### config.mk
export PLATFORM = ihp-sg13g2
export DESIGN_NAME = core_mem_arbiter
export DESIGN_NICKNAME = d
export VERILOG_FILES = /design/src/rtl/core_mem_arbiter_pkg.sv /design/src/rtl/core_mem_arbiter_watchdog.sv /design/src/rtl/core_mem_arbiter.sv
export SDC_FILE = /design/constraint.sdc
export NUM_CORES = 1
export LEC_CHECK = 0
export BUFFER_PORTS_ARGS = -buffer_cell sg13g2_buf_2
export CORE_MARGIN = 18
export CORE_UTILIZATION = 38
export DETAILED_ROUTE_END_ITERATION = 10
export GPL_ROUTABILITY_DRIVEN = 1
export PLACE_DENSITY = 0.84
export SKIP_CTS_REPAIR_TIMING = 1
export SLEW_MARGIN = 20
export SYNTH_ARGS = -nofsm -noshare
export SYNTH_HDL_FRONTEND = slang
export SYNTH_SLANG_ARGS = --single-unit
### constraint.sdc
create_clock -name i_clk -period 1 [get_ports i_clk]
set_input_delay 0.2 -clock i_clk [delete_from_list [all_inputs] [get_ports i_clk]]
set_output_delay 0.2 -clock i_clk [all_outputs]
set_load 0.005 [all_outputs]
### src/rtl/core_mem_arbiter_pkg.sv
// Shared types and helpers for the two-core data-memory arbiter.
package core_mem_arbiter_pkg;

    // Arbiter FSM encoding: IDLE waits for a request, BUSY owns the bus.
    typedef enum logic {
        ST_IDLE = 1'b0,
        ST_BUSY = 1'b1
    } arb_state_t;

    // Round-robin pick: a lone requester wins, contention goes to the core
    // that was not served last.
    function automatic logic pick_core(input logic req0, input logic req1, input logic last);
        logic winner;
        if (req0 && req1) begin
            winner = ~last;
        end else if (req1) begin
            winner = 1'b1;
        end else begin
            winner = 1'b0;
        end
        return winner;
    endfunction

endpackage

### src/rtl/core_mem_arbiter_watchdog.sv
// Watchdog for the arbiter: a saturating cycle counter that flags when a
// granted transaction has waited TIMEOUT cycles without completing.
module mem_arb_watchdog #(
    parameter int TIMEOUT = 255,
    parameter int TO_W    = 8
) (
    input  logic clk,
    input  logic rst,
    input  logic clear,
    input  logic run,
    output logic expired
);

    localparam logic [TO_W-1:0] TO_VAL  = TO_W'(TIMEOUT);
    localparam logic [TO_W-1:0] CNT_MAX = '1;

    logic [TO_W-1:0] r_cnt;

    // Count waiting cycles; clear on a new grant, hold at all-ones so it never wraps.
    always_ff @(posedge clk or posedge rst) begin
        if (rst) begin
            r_cnt <= '0;
        end else if (clear) begin
            r_cnt <= '0;
        end else if (run && (r_cnt != CNT_MAX)) begin
            r_cnt <= r_cnt + 1'b1;
        end
    end

    // A zero TIMEOUT disables expiry entirely.
    assign expired = (TIMEOUT != 0) && (r_cnt == TO_VAL);

endmodule

### src/rtl/core_mem_arbiter.sv
// Two-core data-memory arbiter: round-robin, one transaction at a time, grant
// held until downstream ack/exception, core abort or watchdog expiry.
module core_mem_arbiter
    import core_mem_arbiter_pkg::*;
#(
    parameter int RW      = 16,
    parameter int SEL_W   = 2,
    parameter int TIMEOUT = 255,
    parameter int TO_W    = 8
) (
    input  logic             i_clk,
    input  logic             i_rst,
    // core0 port
    input  logic             c0_mem_req,
    input  logic             c0_mem_we,
    input  logic             c0_mem_long,
    input  logic [RW-1:0]    c0_mem_addr,
    input  logic [RW-1:0]    c0_mem_data,
    input  logic [SEL_W-1:0] c0_mem_sel,
    input  logic [7:0]       c0_mem_addr_high,
    output logic             c0_mem_ack,
    output logic             c0_mem_exception,
    output logic [RW-1:0]    c0_mem_rdata,
    // core1 port
    input  logic             c1_mem_req,
    input  logic             c1_mem_we,
    input  logic             c1_mem_long,
    input  logic [RW-1:0]    c1_mem_addr,
    input  logic [RW-1:0]    c1_mem_data,
    input  logic [SEL_W-1:0] c1_mem_sel,
    input  logic [7:0]       c1_mem_addr_high,
    output logic             c1_mem_ack,
    output logic             c1_mem_exception,
    output logic [RW-1:0]    c1_mem_rdata,
    // downstream master port
    output logic             m_mem_req,
    output logic             m_mem_we,
    output logic             m_mem_long,
    output logic [RW-1:0]    m_mem_addr,
    output logic [RW-1:0]    m_mem_data,
    output logic [SEL_W-1:0] m_mem_sel,
    output logic [7:0]       m_mem_addr_high,
    input  logic             m_mem_ack,
    input  logic             m_mem_exception,
    input  logic [RW-1:0]    m_mem_rdata,
    // status
    output logic             o_grant,
    output logic             o_busy
);

    arb_state_t r_state;
    arb_state_t w_state_next;
    logic       r_grant;
    logic       w_grant_next;
    logic       r_last;
    logic       w_last_next;

    logic       w_busy;
    logic       w_sel_req;
    logic       w_wd_clear;
    logic       w_wd_run;
    logic       w_wd_expired;
    logic       w_to_fire;

    logic [1:0]    w_core_ack;
    logic [1:0]    w_core_exc;
    logic [RW-1:0] w_core_rdata [2];

    assign w_busy    = (r_state == ST_BUSY);
    assign w_sel_req = r_grant ? c1_mem_req : c0_mem_req;

    // Watchdog only fires when nothing of higher priority ends the transaction.
    assign w_to_fire = w_busy && w_wd_expired && !m_mem_ack && !m_mem_exception && w_sel_req;
    assign w_wd_run  = w_busy && !m_mem_ack;

    mem_arb_watchdog #(
        .TIMEOUT (TIMEOUT),
        .TO_W    (TO_W)
    ) u_watchdog (
        .clk     (i_clk),
        .rst     (i_rst),
        .clear   (w_wd_clear),
        .run     (w_wd_run),
        .expired (w_wd_expired)
    );

    // FSM state, owner and round-robin history registers.
    always_ff @(posedge i_clk or posedge i_rst) begin
        if (i_rst) begin
            r_state <= ST_IDLE;
            r_grant <= 1'b0;
            r_last  <= 1'b1;
        end else begin
            r_state <= w_state_next;
            r_grant <= w_grant_next;
            r_last  <= w_last_next;
        end
    end

    // Next-state: arbitrate in IDLE, leave BUSY on any completion/abort/expiry.
    always_comb begin
        w_state_next = r_state;
        w_grant_next = r_grant;
        w_last_next  = r_last;
        w_wd_clear   = 1'b0;
        case (r_state)
            ST_IDLE: begin
                if (c0_mem_req || c1_mem_req) begin
                    w_grant_next = pick_core(c0_mem_req, c1_mem_req, r_last);
                    w_state_next = ST_BUSY;
                    w_wd_clear   = 1'b1;
                end
            end
            ST_BUSY: begin
                if (m_mem_ack || m_mem_exception || !w_sel_req || w_to_fire) begin
                    w_state_next = ST_IDLE;
                    w_last_next  = r_grant;
                end
            end
            default: begin
                w_state_next = ST_IDLE;
            end
        endcase
    end

    // Downstream request fields follow the owner's live inputs while BUSY.
    always_comb begin
        m_mem_req       = 1'b0;
        m_mem_we        = 1'b0;
        m_mem_long      = 1'b0;
        m_mem_addr      = '0;
        m_mem_data      = '0;
        m_mem_sel       = '0;
        m_mem_addr_high = '0;
        if (w_busy) begin
            m_mem_req       = w_sel_req && !w_to_fire;
            m_mem_we        = r_grant ? c1_mem_we        : c0_mem_we;
            m_mem_long      = r_grant ? c1_mem_long      : c0_mem_long;
            m_mem_addr      = r_grant ? c1_mem_addr      : c0_mem_addr;
            m_mem_data      = r_grant ? c1_mem_data      : c0_mem_data;
            m_mem_sel       = r_grant ? c1_mem_sel       : c0_mem_sel;
            m_mem_addr_high = r_grant ? c1_mem_addr_high : c0_mem_addr_high;
        end
    end

    // Per-core responses: only the owner sees ack/exception/rdata; a late ack in IDLE goes nowhere.
    generate
        for (genvar gi = 0; gi < 2; gi++) begin : g_core_rsp
            logic w_owner;
            assign w_owner          = w_busy && (r_grant == 1'(gi));
            assign w_core_ack[gi]   = w_owner && m_mem_ack;
            assign w_core_exc[gi]   = w_owner && ((m_mem_exception && !m_mem_ack) || w_to_fire);
            assign w_core_rdata[gi] = w_owner ? m_mem_rdata : '0;
        end
    endgenerate

    assign c0_mem_ack       = w_core_ack[0];
    assign c0_mem_exception = w_core_exc[0];
    assign c0_mem_rdata     = w_core_rdata[0];
    assign c1_mem_ack       = w_core_ack[1];
    assign c1_mem_exception = w_core_exc[1];
    assign c1_mem_rdata     = w_core_rdata[1];

    assign o_grant = r_grant;
    assign o_busy  = w_busy;

endmodule

==> Implementation_results.wiki, run 1 <==
{| class="wikitable"
! Metric !! Value
|-
| Sequential area share after synthesis || 19.8%
|-
| Critical hold path startpoint || c0_mem_req
|-
| Layout net count || 610
|-
| Register bit count reported by yosys || 11
|-
| Setup repair after global routing missed its margin || true
|-
| Share of the synthesized area in the top cell type || 24.2%
|-
| Synthesis-to-layout area growth || 96.8%
|-
| Tapcell count || 0
|-
| RD Place Congestion || 0.601
|-
| Share of cells above drive strength 1 || 57.1%
|-
| Netlist Area Pre-Place || 0.00273 sq mm
|-
| Endpoint required time on the critical path || 800 ps
|-
| Total placed instance area || 0.00478 sq mm
|-
| Cell family contributing the most delay on the critical path || buffers and inverters
|-
| Syn Inst Count || 257
|-
| TritonCTS clock tree || done
|-
| Result of the run || finished, violations left
|-
| First-iteration detailed-routing DRC count || 136
|-
| Launch point of the critical path || u_watchdog.r_cnt[0]
|-
| Initial antenna violation count || 0
|-
| Path type of the worst min-delay path || input pin to register
|-
| PnR Total Power || 3.62 mW
|-
| Fraction of power spent switching nets || 38.0%
|-
| Final Hold Violating Endpoints || 0
|-
| Final setup violating endpoints || 82
|-
| Violated checks || setup timing
|-
| Post-Layout Cell Count || 499
|-
| Relative contribution of combinational cells to total power || 72.9%
|-
| Global route overflow || 0
|-
| Most common flop cell mapped by yosys || sg13g2_dfrbpq_1
|-
| Setup_tns || -9350 ps
|-
| Timing-limited maximum frequency || 0.828 GHz
|-
| Detailed-route via count || 2614
|-
| Leakage power of the design || 150 nW
|-
| Crit path kind || register to output port
|-
| Crit path max-delay cell type || sg13g2_dfrbpq_2
|-
| Number of global-route vias before repair || 2426
|-
| Final Skew || 5.84 ps
|-
| Hold Worst Slack || 280 ps
|-
| Total I/O pin count || 193
|-
| Total wire length after detailed routing || 12.6 mm
|-
| Drt pass-1 iters || 4
|-
| Average instance area after synthesis || 10.6 sq um
|-
| Utilization after layout || 76.8%
|-
| Ordered cell list for the critical path || nand2_2 -> nor4_2 -> buf_1 -> buf_2 -> a21oi_2 -> buf_2
|-
| Max H-tree Level || 1
|-
| Minimum setup slack in the final design || -208 ps
|-
| R2R depth || 7
|-
| Worst slew slack as a fraction of its limit || 92.1%
|-
| Later-pin clock latency in the skew report || 170 ps
|-
| Maximum fanout encountered on the critical timing path || 4
|-
| Worst Hold Depth || 3
|-
| Count of buffers from port buffering || 192
|-
| Total DRC errors in the routed layout || 0
|-
| Most common cell after layout, fill and taps aside || sg13g2_buf_2
|-
| Setup slack, reg-to-reg || -50 ps
|-
| Width of the die || 121 um
|-
| Reg2reg end || u_watchdog.r_cnt[6]
|-
| Placed insts || 482
|-
| Sink count of the clock tree || 11
|-
| Kind of start point of the critical path || register
|-
| CP most frequent cell || sg13g2_buf_2
|-
| Actual slew at the worst max-slew pin || 198 ps
|-
| Cell taking the most area after synthesis || sg13g2_nand2_1
|-
| Fraction of power consumed by sequential logic || 21.0%
|-
| # Max-Cap Violations || 0
|-
| Critical path endpoint category || output port
|-
| Vias per inst || 5.24
|-
| Largest stage delay, worst path || 200 ps
|-
| Minimum clock period after layout || 1210 ps
|-
| Total net switching power || 1.37 mW
|-
| Buffer and inverter count on the worst path || 3
|-
| R2R Path Start || u_watchdog.r_cnt[0]
|-
| Maximum clock insertion buffer count || 2
|-
| Area contributors post-synth || sg13g2_nand2_1 24%, sg13g2_dfrbpq_1 20%, sg13g2_a21oi_1 17%
|-
| Max rail drop VDD || 14400 uV
|-
| Pre-CTS WS || -43.2 ps
|-
| Signal arrival time at the worst endpoint || 1010 ps
|-
| Core outline area || 0.00699 sq mm
|-
| Antenna cells || 0
|-
| Pins over their fanout limit || 0
|-
| Antenna-violating nets left || 0
|-
| Post-synthesis net count || 367
|-
| Starting utilization of the core area || 39.0%
|-
| Power per cell area || 675 mW/mm^2
|-
| Total non-filler cell area in the finished layout || 0.00536 sq mm
|-
| Count of standard-cell rows || 22
|-
| Number of buffers created by CTS || 3
|-
| Endpoint of the worst hold-timing path || o_grant
|-
| Overall die area || 0.0146 sq mm
|-
| Average wire per standard cell || 25.2 um
|-
| Clock network fraction of total power || 6.1%
|-
| Final worst-path cycle share || 121%
|-
| Max-slew violation count || 0
|-
| Int Power || 2.24 mW
|-
| Vertical die dimension || 121 um
|-
| Clock tree root buffer cell || sg13g2_buf_4
|-
| Pin count of the biggest net entering global routing || 9
|-
| DP HPWL || 10.6 mm
|-
| GRT Util Overall || 10.7%
|-
| Count of synthesis-stage warnings from yosys || 1
|-
| First-pass GRT wire length || 17.2 mm
|-
| Clock transition time at the flip-flop clock pins of the worst setup and hold paths || 50 ps
|-
| Leading cell types in the layout, fill and taps excluded || 204 x sg13g2_buf_2, 79 x sg13g2_nand2_1, 34 x sg13g2_and2_1
|-
| Count of unique library cells instantiated by Yosys || 30
|}
flip-flops by register name, summed over array words and instances, names as in the netlist:
| name | cells |
|---|---|
| r_last | 1 |
| o_grant | 1 |
| u_watchdog.r_cnt | 8 |
| o_busy | 1 |
kinds of logic (layout without fill, tap and decap cells):
logic type | Yosys count | in the layout | share of synthesized area [%]
flops | 11 | 11 | 19.8
buf+inv | 22 | 264 | 6.86
mux | 4 | 4 | 2.66
simple gates | 161 | 161 | 50.1
xor+xnor | 1 | 1 | 0.533
compound gates | 58 | 58 | 20.0
worst max-delay path by stage:
stage / slack (ps) / to / depth (start not counted)
after floorplan: 20 / c0_mem_exception / 4
after global placement: -20 / m_mem_data[15] / 5
after detailed placement: -40 / m_mem_req / 6
after CTS: -290 / c1_mem_exception / 5
after global routing: -260 / c1_mem_exception / 5
final: -210 / m_mem_req / 6
power by group through the flow:
stage	Sequential, mW	Combinational (mW)	Clock, mW
after CTS	0.756	2.10	0.226
after global routing	0.766	2.85	0.237
after global placement	0.760	2.04	0
final	0.760	2.64	0.221
after floorplan	0.774	0.930	0
after detailed placement	0.764	2.08	0
area by class of cell:
type,instances,area (sq um)
clock inverters,1,5.44
inverters,5,45.4
flip-flops and latches,11,548
repair buffers,255,2540
multi-input cells,224,2180
clock buffers,3,43.5
fillers,350,1620
Yosys cell counts (2+ instances only):
master,number
sg13g2_a21o_1,2
sg13g2_a21oi_1,51
sg13g2_and2_1,34
sg13g2_and3_1,3
sg13g2_and4_1,3
sg13g2_buf_1,10
sg13g2_buf_2,5
sg13g2_buf_4,2
sg13g2_dfrbpq_1,11
sg13g2_inv_1,4
sg13g2_mux2_1,4
sg13g2_nand2_1,91
sg13g2_nand2_2,2
sg13g2_nand2b_2,2
sg13g2_nor2_1,8
sg13g2_nor2_2,3
sg13g2_nor2b_1,4
sg13g2_nor3_1,4
sg13g2_nor3_2,2
sg13g2_o21ai_1,2
worst reg2reg max path: stages (launching register included):
cell	delay (ps)
sg13g2_dfrbpq_2	200
sg13g2_nand2_2	80
sg13g2_nor4_2	200
sg13g2_buf_1	120
sg13g2_buf_2	90
sg13g2_buf_1	70
sg13g2_nor2_1	50
sg13g2_nor3_2	100
per-layer routing:
layer,up-vias,share of wire [%],wire (um),GRT usage (%)
Metal5,-,0.27,34,0
Metal4,9,5.0,635,0.461
Metal3,97,42,5300,15.9
Metal2,1172,53,6620,27.8
Metal1,1336,-,-,-
(Power assumes the default switching activity.)
==> run 2, diff against run 1 <==
--- a/config.mk
+++ b/config.mk
@@ -8,6 +8,7 @@
 export BUFFER_PORTS_ARGS = -buffer_cell sg13g2_buf_2
 export CORE_MARGIN = 18
 export CORE_UTILIZATION = 38
+export CTS_BUF_LIST = sg13g2_buf_16
 export DETAILED_ROUTE_END_ITERATION = 10
 export GPL_ROUTABILITY_DRIVEN = 1
 export PLACE_DENSITY = 0.84
==> run 2 against run 1 <==
  * The run still ends with setup timing unresolved
  * Routed wire length is 6.0% higher
  * Combinational power is 6% higher
  * Setup slack better by 38 ps
  * Highest routed layer is now Metal4
==> Implementation_results.wiki, run 2 (synthesis gave the netlist of run 1 again) <==
{| class="wikitable"
! Metric !! Value
|-
| Fill cells || 316 (was 350)
|-
| Drt pass-1 iters || 4 (unchanged)
|-
| Final Skew || 2.30 ps (was 5.84 ps)
|-
| Final setup violating endpoints || 80 (was 82)
|-
| Layout net count || 611 (was 610)
|-
| First-iteration detailed-routing DRC count || 150 (was 136)
|-
| Largest stage delay, worst path || 210 ps (was 200 ps)
|-
| Minimum setup slack in the final design || -170 ps (was -208 ps)
|-
| Multi-input gate area in the final layout || 0.00224 sq mm (was 0.00218 sq mm)
|-
| Clock tree root buffer cell || sg13g2_buf_16 (was sg13g2_buf_4)
|-
| Synthesis-to-layout area growth || 104% (was 96.8%)
|-
| Critical path endpoint category || output port (unchanged)
|-
| Actual slew at the worst max-slew pin || 203 ps (was 198 ps)
|-
| Vias per inst || 5.40 (was 5.24)
|-
| Clock transition time at the flip-flop clock pins of the worst setup and hold paths || 20 ps (was 50 ps)
|-
| Leakage power of the design || 146 nW (was 150 nW)
|-
| Kind of start point of the critical path || register (unchanged)
|-
| Max-slew violation count || 0 (unchanged)
|-
| Total DRC errors in the routed layout || 0 (unchanged)
|-
| Setup repair after global routing missed its margin || true (unchanged)
|-
| Power per cell area || 744 mW/mm^2 (was 675 mW/mm^2)
|-
| Max FFs per register || 8 (unchanged)
|-
| Hold Worst Slack || 320 ps (was 280 ps)
|-
| Global route overflow || 0 (unchanged)
|-
| Count of standard-cell rows || 22 (unchanged)
|-
| Minimum clock period after layout || 1170 ps (was 1210 ps)
|-
| TritonCTS clock tree || done (unchanged)
|-
| Total wire length after detailed routing || 13.3 mm (was 12.6 mm)
|-
| Sequential cell area in the final layout || 546 sq um (was 548 sq um)
|-
| Number of buffers created by CTS || 3 (unchanged)
|-
| Timing-limited maximum frequency || 0.854 GHz (was 0.828 GHz)
|-
| Fraction of power consumed by sequential logic || 18.5% (was 21.0%)
|-
| Detailed-route via count || 2700 (was 2614)
|-
| Pre-CTS WS || -43.2 ps (unchanged)
|-
| # Max-Cap Violations || 0 (unchanged)
|-
| Maximum fanout encountered on the critical timing path || 4 (unchanged)
|-
| Maximum clock insertion buffer count || 2 (unchanged)
|-
| Relative contribution of combinational cells to total power || 67.3% (was 72.9%)
|-
| Starting utilization of the core area || 39.0% (unchanged)
|-
| Path type of the worst min-delay path || register to register (was input pin to register)
|-
| Antenna cells || 0 (unchanged)
|-
| Crit path kind || register to output port (unchanged)
|-
| Clock network fraction of total power || 14.3% (was 6.1%)
|-
| Width of the die || 121 um (unchanged)
|-
| Count of buffers from port buffering || 192 (unchanged)
|-
| Average wire per standard cell || 26.7 um (was 25.2 um)
|-
| Total net switching power || 1.49 mW (was 1.37 mW)
|-
| Ordered cell list for the critical path || nand2_2 -> nor4_2 -> buf_1 -> buf_2 -> a21oi_2 -> buf_2 (unchanged)
|-
| Worst slew slack as a fraction of its limit || 91.9% (was 92.1%)
|-
| Pins over their fanout limit || 0 (unchanged)
|-
| Pin count of the biggest net entering global routing || 9 (unchanged)
|-
| Endpoint required time on the critical path || 800 ps (about the same)
|-
| Antenna-violating nets left || 0 (unchanged)
|-
| Share of cells above drive strength 1 || 60.0% (was 57.1%)
|-
| Final worst-path cycle share || 117% (was 121%)
|-
| Final Hold Violating Endpoints || 0 (unchanged)
|-
| Violated checks || setup timing (unchanged)
|-
| Overall die area || 0.0146 sq mm (unchanged)
|-
| Vertical die dimension || 121 um (unchanged)
|-
| Number of global-route vias before repair || 2422 (was 2426)
|-
| DP HPWL || 10.6 mm (unchanged)
|-
| Int Power || 2.66 mW (was 2.24 mW)
|-
| Max rail drop VDD || 6730 uV (was 14400 uV)
|-
| Later-pin clock latency in the skew report || 120 ps (was 170 ps)
|-
| Tapcell count || 0 (unchanged)
|-
| Sink count of the clock tree || 11 (unchanged)
|-
| Result of the run || finished, violations left (unchanged)
|-
| Signal arrival time at the worst endpoint || 970 ps (was 1010 ps)
|-
| Fraction of power spent switching nets || 36.0% (was 38.0%)
|-
| Leading cell types in the layout, fill and taps excluded || 204 x sg13g2_buf_2, 71 x sg13g2_nand2_1, 34 x sg13g2_and2_1 (was 204 x sg13g2_buf_2, 79 x sg13g2_nand2_1, 34 x sg13g2_and2_1)
|-
| CP most frequent cell || sg13g2_buf_2 (unchanged)
|-
| Max H-tree Level || 1 (unchanged)
|-
| Initial antenna violation count || 0 (unchanged)
|-
| Most common cell after layout, fill and taps aside || sg13g2_buf_2 (unchanged)
|-
| GRT Util Overall || 10.8% (was 10.7%)
|-
| Top register by number of flip-flops || u_watchdog.r_cnt (unchanged)
|-
| Core outline area || 0.00699 sq mm (unchanged)
|-
| Total I/O pin count || 193 (unchanged)
|-
| Crit path max-delay cell type || sg13g2_nor4_2 (was sg13g2_dfrbpq_2)
|-
| RD Place Congestion || 0.601 (unchanged)
|-
| First-pass GRT wire length || 17.4 mm (was 17.2 mm)
|}
## run 2: cell count changes in the layout (fill, tap and decap cells not counted), sizes merged
cell  before  now
buf      258  259
## run 2: area by class of cell
class / instances / area share, %
clock buffer: 3 / 2.44
clock inverter: 1 / 0.0977
inverter: 5 / 0.944
multi-input combinational: 224 / 40.3
sequential: 11 / 9.80
timing repair buffer: 256 / 46.4
## run 2: stage by stage
stage	cells	power, mW	area (sq um)	utilization (%)	setup TNS [ps]
after detailed placement	482	2.85	4780	68.5	-447
final	500	4.15	5570	79.8	-7090
after CTS	486	3.46	4930	70.5	-9870
after floorplan	257	1.70	2730	-	0
after global routing	500	4.38	5570	79.8	-10730
after global placement	482	2.80	4780	68.5	-19.0
## run 2: power by group through the flow
stage	logic [mW]	clock network [mW]	registers [mW]
3_5_place_dp	2.08	0	0.764
2_1_floorplan	0.930	0	0.774
6_report	2.79	0.591	0.766
3_3_place_gp	2.04	0	0.760
5_1_grt	3.00	0.606	0.775
4_1_cts	2.10	0.596	0.760
## run 2: metal layers
metal	vias to the layer above	part of all wire (%)	wire [um]	GRT usage, %
Metal1	1342	-	-	-
Metal2	1234	53	7070	29.0
Metal3	124	41	5470	15.8
Metal4	0	6.0	801	0.231
Metal5	-	0	0	0
## run 2: path summary, 6_finish.rpt
check	start	slack (ps)	end	cells after the start
worst max-delay path	u_watchdog.r_cnt[2]	-170	m_mem_req	6
worst min-delay path	u_watchdog.r_cnt[5]	320	u_watchdog.r_cnt[5]	2
worst max register to register	u_watchdog.r_cnt[2]	-80	u_watchdog.r_cnt[6]	7
worst min register to register	u_watchdog.r_cnt[5]	320	u_watchdog.r_cnt[5]	2
max in group asynchronous	i_rst	420	u_watchdog.r_cnt[6]	3
min in group asynchronous	i_rst	410	u_watchdog.r_cnt[2]	2
## run 2: critical path: cells and delay by family, from the launching register on
| family | cells | cell delay, ps |
|---|---|---|
| AO/OA/AOI/OAI | 1 | 70 |
| buffers and inverters | 3 | 310 |
| flip-flops | 1 | 180 |
| AND/OR/NAND/NOR | 2 | 290 |
==> run 3, diff against run 2 <==
--- a/config.mk
+++ b/config.mk
@@ -5,13 +5,15 @@
 export SDC_FILE = /design/constraint.sdc
 export NUM_CORES = 1
 export LEC_CHECK = 0
+export ABC_AREA = 1
 export BUFFER_PORTS_ARGS = -buffer_cell sg13g2_buf_2
 export CORE_MARGIN = 18
-export CORE_UTILIZATION = 38
+export CORE_UTILIZATION = 37
 export CTS_BUF_LIST = sg13g2_buf_16
 export DETAILED_ROUTE_END_ITERATION = 10
 export GPL_ROUTABILITY_DRIVEN = 1
-export PLACE_DENSITY = 0.84
+export PLACE_DENSITY = 0.83
+export RECOVER_POWER = 100
 export SKIP_CTS_REPAIR_TIMING = 1
 export SLEW_MARGIN = 20
 export SYNTH_ARGS = -nofsm -noshare
==> run 3 against run 2 <==
  * Flip-flop and latch count stayed put
  * Count of clock-buffer cells in the layout unchanged
  * Via count increased by 1.6%
  * Total power shrank 8.4%
  * Sequential power shrank 4.3%
  * The flow still finishes with violations (setup timing)
  * Non-clock buffer count fell by 3
  * Design area is 3.5% higher
  * Global-route usage down 0.50 points
  * Synthesized cell count up 11%
==> Implementation_results.wiki, run 3 <==
{| class="wikitable"
! Metric !! Value
|-
| Result of the run || finished, violations left (unchanged)
|-
| Violated checks || setup timing (unchanged)
|-
| Fill cells || 238 (was 316)
|-
| Post-synth top cells || 74 x sg13g2_inv_1, 64 x sg13g2_nand2_1, 50 x sg13g2_o21ai_1 (was 91 x sg13g2_nand2_1, 51 x sg13g2_a21oi_1, 34 x sg13g2_and2_1)
|-
| First-iteration detailed-routing DRC count || 200 (was 150)
|-
| Final worst-path cycle share || 114% (was 117%)
|-
| Crit path max-delay cell type || sg13g2_dfrbpq_2 (was sg13g2_nor4_2)
|-
| Max FFs per register || 8 (unchanged)
|-
| Tapcell count || 0 (unchanged)
|-
| Sink count of the clock tree || 11 (unchanged)
|-
| GRT Util Overall || 10.3% (was 10.8%)
|-
| Endpoint required time on the critical path || 800 ps (about the same)
|-
| Overall die area || 0.0143 sq mm (was 0.0146 sq mm)
|-
| Critical path endpoint category || output port (unchanged)
|-
| Leading cell types in the layout, fill and taps excluded || 195 x sg13g2_buf_2, 72 x sg13g2_inv_1, 50 x sg13g2_o21ai_1 (was 204 x sg13g2_buf_2, 71 x sg13g2_nand2_1, 34 x sg13g2_and2_1)
|-
| Setup repair after global routing missed its margin || true (unchanged)
|-
| Kind of start point of the critical path || register (unchanged)
|-
| Pins over their fanout limit || 0 (unchanged)
|-
| Worst slew slack as a fraction of its limit || 93.1% (was 91.9%)
|-
| Share of the synthesized area in the top cell type || 20.9% (was 24.2%)
|-
| Final Skew || 0.233 ps (was 2.30 ps)
|-
| Max-slew violation count || 0 (unchanged)
|-
| Number of buffers created by CTS || 3 (unchanged)
|-
| Cell taking the most area after synthesis || sg13g2_dfrbpq_1 (was sg13g2_nand2_1)
|-
| Buffer and inverter count on the worst path || 5 (was 3)
|-
| Most common cell after layout, fill and taps aside || sg13g2_buf_2 (unchanged)
|-
| CP most frequent cell || sg13g2_buf_2 (unchanged)
|-
| Antenna-violating nets left || 0 (unchanged)
|-
| Maximum fanout encountered on the critical timing path || 6 (was 4)
|-
| Starting utilization of the core area || 39.1% (was 39.0%)
|-
| Count of buffers from port buffering || 192 (unchanged)
|-
| Global route overflow || 0 (unchanged)
|-
| Layout net count || 638 (was 611)
|-
| Drt pass-1 iters || 4 (unchanged)
|-
| Actual slew at the worst max-slew pin || 172 ps (was 203 ps)
|-
| Final Hold Violating Endpoints || 0 (unchanged)
|-
| Hold Worst Slack || 292 ps (was 320 ps)
|-
| Path type of the worst min-delay path || input pin to register (was register to register)
|-
| Crit path kind || register to output port (unchanged)
|-
| RD Place Congestion || 0.544 (was 0.601)
|-
| Timing-limited maximum frequency || 0.874 GHz (was 0.854 GHz)
|-
| Number of global-route vias before repair || 2375 (was 2422)
|-
| Signal arrival time at the worst endpoint || 940 ps (was 970 ps)
|-
| Total wire length after detailed routing || 13.7 mm (was 13.3 mm)
|-
| Minimum setup slack in the final design || -144 ps (was -170 ps)
|-
| Core outline area || 0.00659 sq mm (was 0.00699 sq mm)
|-
| Antenna cells || 0 (unchanged)
|-
| TritonCTS clock tree || done (unchanged)
|-
| Top register by number of flip-flops || u_watchdog.r_cnt (unchanged)
|-
| DP HPWL || 10.2 mm (was 10.6 mm)
|-
| First-pass GRT wire length || 16.3 mm (was 17.4 mm)
|-
| Count of synthesis-stage warnings from yosys || 1 (unchanged)
|-
| R2R depth || 7 (unchanged)
|-
| Leakage power of the design || 123 nW (was 146 nW)
|-
| Wire length on Metal2 || 7.50 mm (was 7.07 mm)
|-
| Ordered cell list for the critical path || inv_2 -> nand2_2 -> buf_2 -> buf_8 -> buf_1 -> o21ai_1 -> buf_2 (was nand2_2 -> nor4_2 -> buf_1 -> buf_2 -> a21oi_2 -> buf_2)
|-
| Metal3 WL post-DR || 5.55 mm (was 5.47 mm)
|-
| Share of cells above drive strength 1 || 55.8% (was 60.0%)
|-
| Vias per inst || 5.20 (was 5.40)
|-
| Vertical die dimension || 119 um (was 121 um)
|-
| Netlist Area Pre-Place || 0.00258 sq mm (was 0.00273 sq mm)
|-
| Largest stage delay, worst path || 210 ps (about the same)
|-
| Average instance area after synthesis || 9.05 sq um (was 10.6 sq um)
|-
| Post-Layout Cell Count || 527 (was 500)
|-
| Maximum clock insertion buffer count || 2 (unchanged)
|-
| Width of the die || 119 um (was 121 um)
|-
| Sum of Metal4 wire segment lengths after detailed routing || 636 um (was 801 um)
|-
| Pin count of the biggest net entering global routing || 9 (unchanged)
|-
| Most common flop cell mapped by yosys || sg13g2_dfrbpq_1 (unchanged)
|-
| Logic depth of the worst setup path including buffers || 7 (was 6)
|-
| Max H-tree Level || 1 (unchanged)
|-
| Setup slack, reg-to-reg || -100 ps (was -80 ps)
|-
| Syn Inst Count || 285 (was 257)
|-
| Clock tree root buffer cell || sg13g2_buf_16 (unchanged)
|-
| Worst Hold Depth || 3 (was 2)
|-
| Total DRC errors in the routed layout || 0 (unchanged)
|-
| Post-synthesis net count || 395 (was 367)
|-
| Cell family contributing the most delay on the critical path || buffers and inverters (unchanged)
|-
| Count of standard-cell rows || 21 (was 22)
|-
| Area contributors post-synth || sg13g2_dfrbpq_1 21%, sg13g2_nand2_1 18%, sg13g2_o21ai_1 18% (was sg13g2_nand2_1 24%, sg13g2_dfrbpq_1 20%, sg13g2_a21oi_1 17%)
|-
| Minimum clock period after layout || 1140 ps (was 1170 ps)
|-
| Max rail drop VDD || 7380 uV (was 6730 uV)
|-
| Power per cell area || 659 mW/mm^2 (was 744 mW/mm^2)
|-
| Sequential area share after synthesis || 20.9% (was 19.8%)
|-
| Initial antenna violation count || 0 (unchanged)
|-
| Placed insts || 503 (was 482)
|-
| Register bit count reported by yosys || 11 (unchanged)
|-
| Clock transition time at the flip-flop clock pins of the worst setup and hold paths || 20 ps (about the same)
|-
| Later-pin clock latency in the skew report || 120 ps (about the same)
|-
| Final setup violating endpoints || 86 (was 80)
|-
| Dominant cell by count in the synthesized netlist || sg13g2_inv_1 (was sg13g2_nand2_1)
|-
| Average wire per standard cell || 26.0 um (was 26.7 um)
|-
| # Max-Cap Violations || 0 (unchanged)
|-
| Pre-CTS WS || -49.1 ps (was -43.2 ps)
|-
| Detailed-route via count || 2742 (was 2700)
|-
| Total I/O pin count || 193 (unchanged)
|-
| Synthesis-to-layout area growth || 124% (was 104%)
|-
| Count of unique library cells instantiated by Yosys || 18 (was 30)
|}
run 3: power breakdown:
part           internal (mW)  switching [mW]  total [mW]
Combinational           1.45            1.05        2.49
Sequential             0.691          0.0426       0.733
Clock                  0.439           0.133       0.572
run 3: layout make-up:
cell class                 count  area, sq um  area share (%)
clock buffer                   3          136            2.36
clock inverter                 1         5.44          0.0944
inverter                      75          419            7.27
multi-input combinational    184         1710            29.7
sequential                    11          544            9.44
timing repair buffer         253         2950            51.1
run 3: path summary, 6_finish.rpt:
kind,start,endpoint
worst max-delay path,o_grant,m_mem_addr[7]
min in group asynchronous,i_rst,u_watchdog.r_cnt[5]
max in group asynchronous,i_rst,o_grant
worst max register to register,u_watchdog.r_cnt[1],u_watchdog.r_cnt[0]
worst min register to register,r_last,r_last
worst min-delay path,c1_mem_req,o_grant
run 3: logic make-up (layout without fill, tap and decap cells):
| logic type | after synthesis | count (layout) | synth area share (%) |
|---|---|---|---|
| AND/OR/NAND/NOR | 130 | 130 | 39.3 |
| buffers and inverters | 90 | 332 | 20.8 |
| AO/OA/AOI/OAI | 54 | 54 | 19.0 |
| flip-flops | 11 | 11 | 20.9 |
run 3: per-layer routing:
layer	up-vias	global-route usage, %	share of wire, %
Metal3	133	16.1	41
Metal2	1259	26.6	55
Metal1	1350	-	-
Metal4	0	0	4.6
Metal5	-	0	0
run 3: through the flow:
step / area (sq um) / TNS, ps / utilization (%) / total power, mW
floorplan: 2580 / 0 / - / 1.30
global placement: 4580 / -5.54 / 69.4 / 2.21
detailed placement: 4580 / -155 / 69.4 / 2.24
CTS: 4720 / -8540 / 71.6 / 2.83
global route: 5760 / -10470 / 87.4 / 3.97
finish: 5760 / -5680 / 87.4 / 3.80
run 3: worst min-delay path: stages:
cell,delay [ps]
sg13g2_buf_2,70
sg13g2_o21ai_1,50
sg13g2_o21ai_1,50
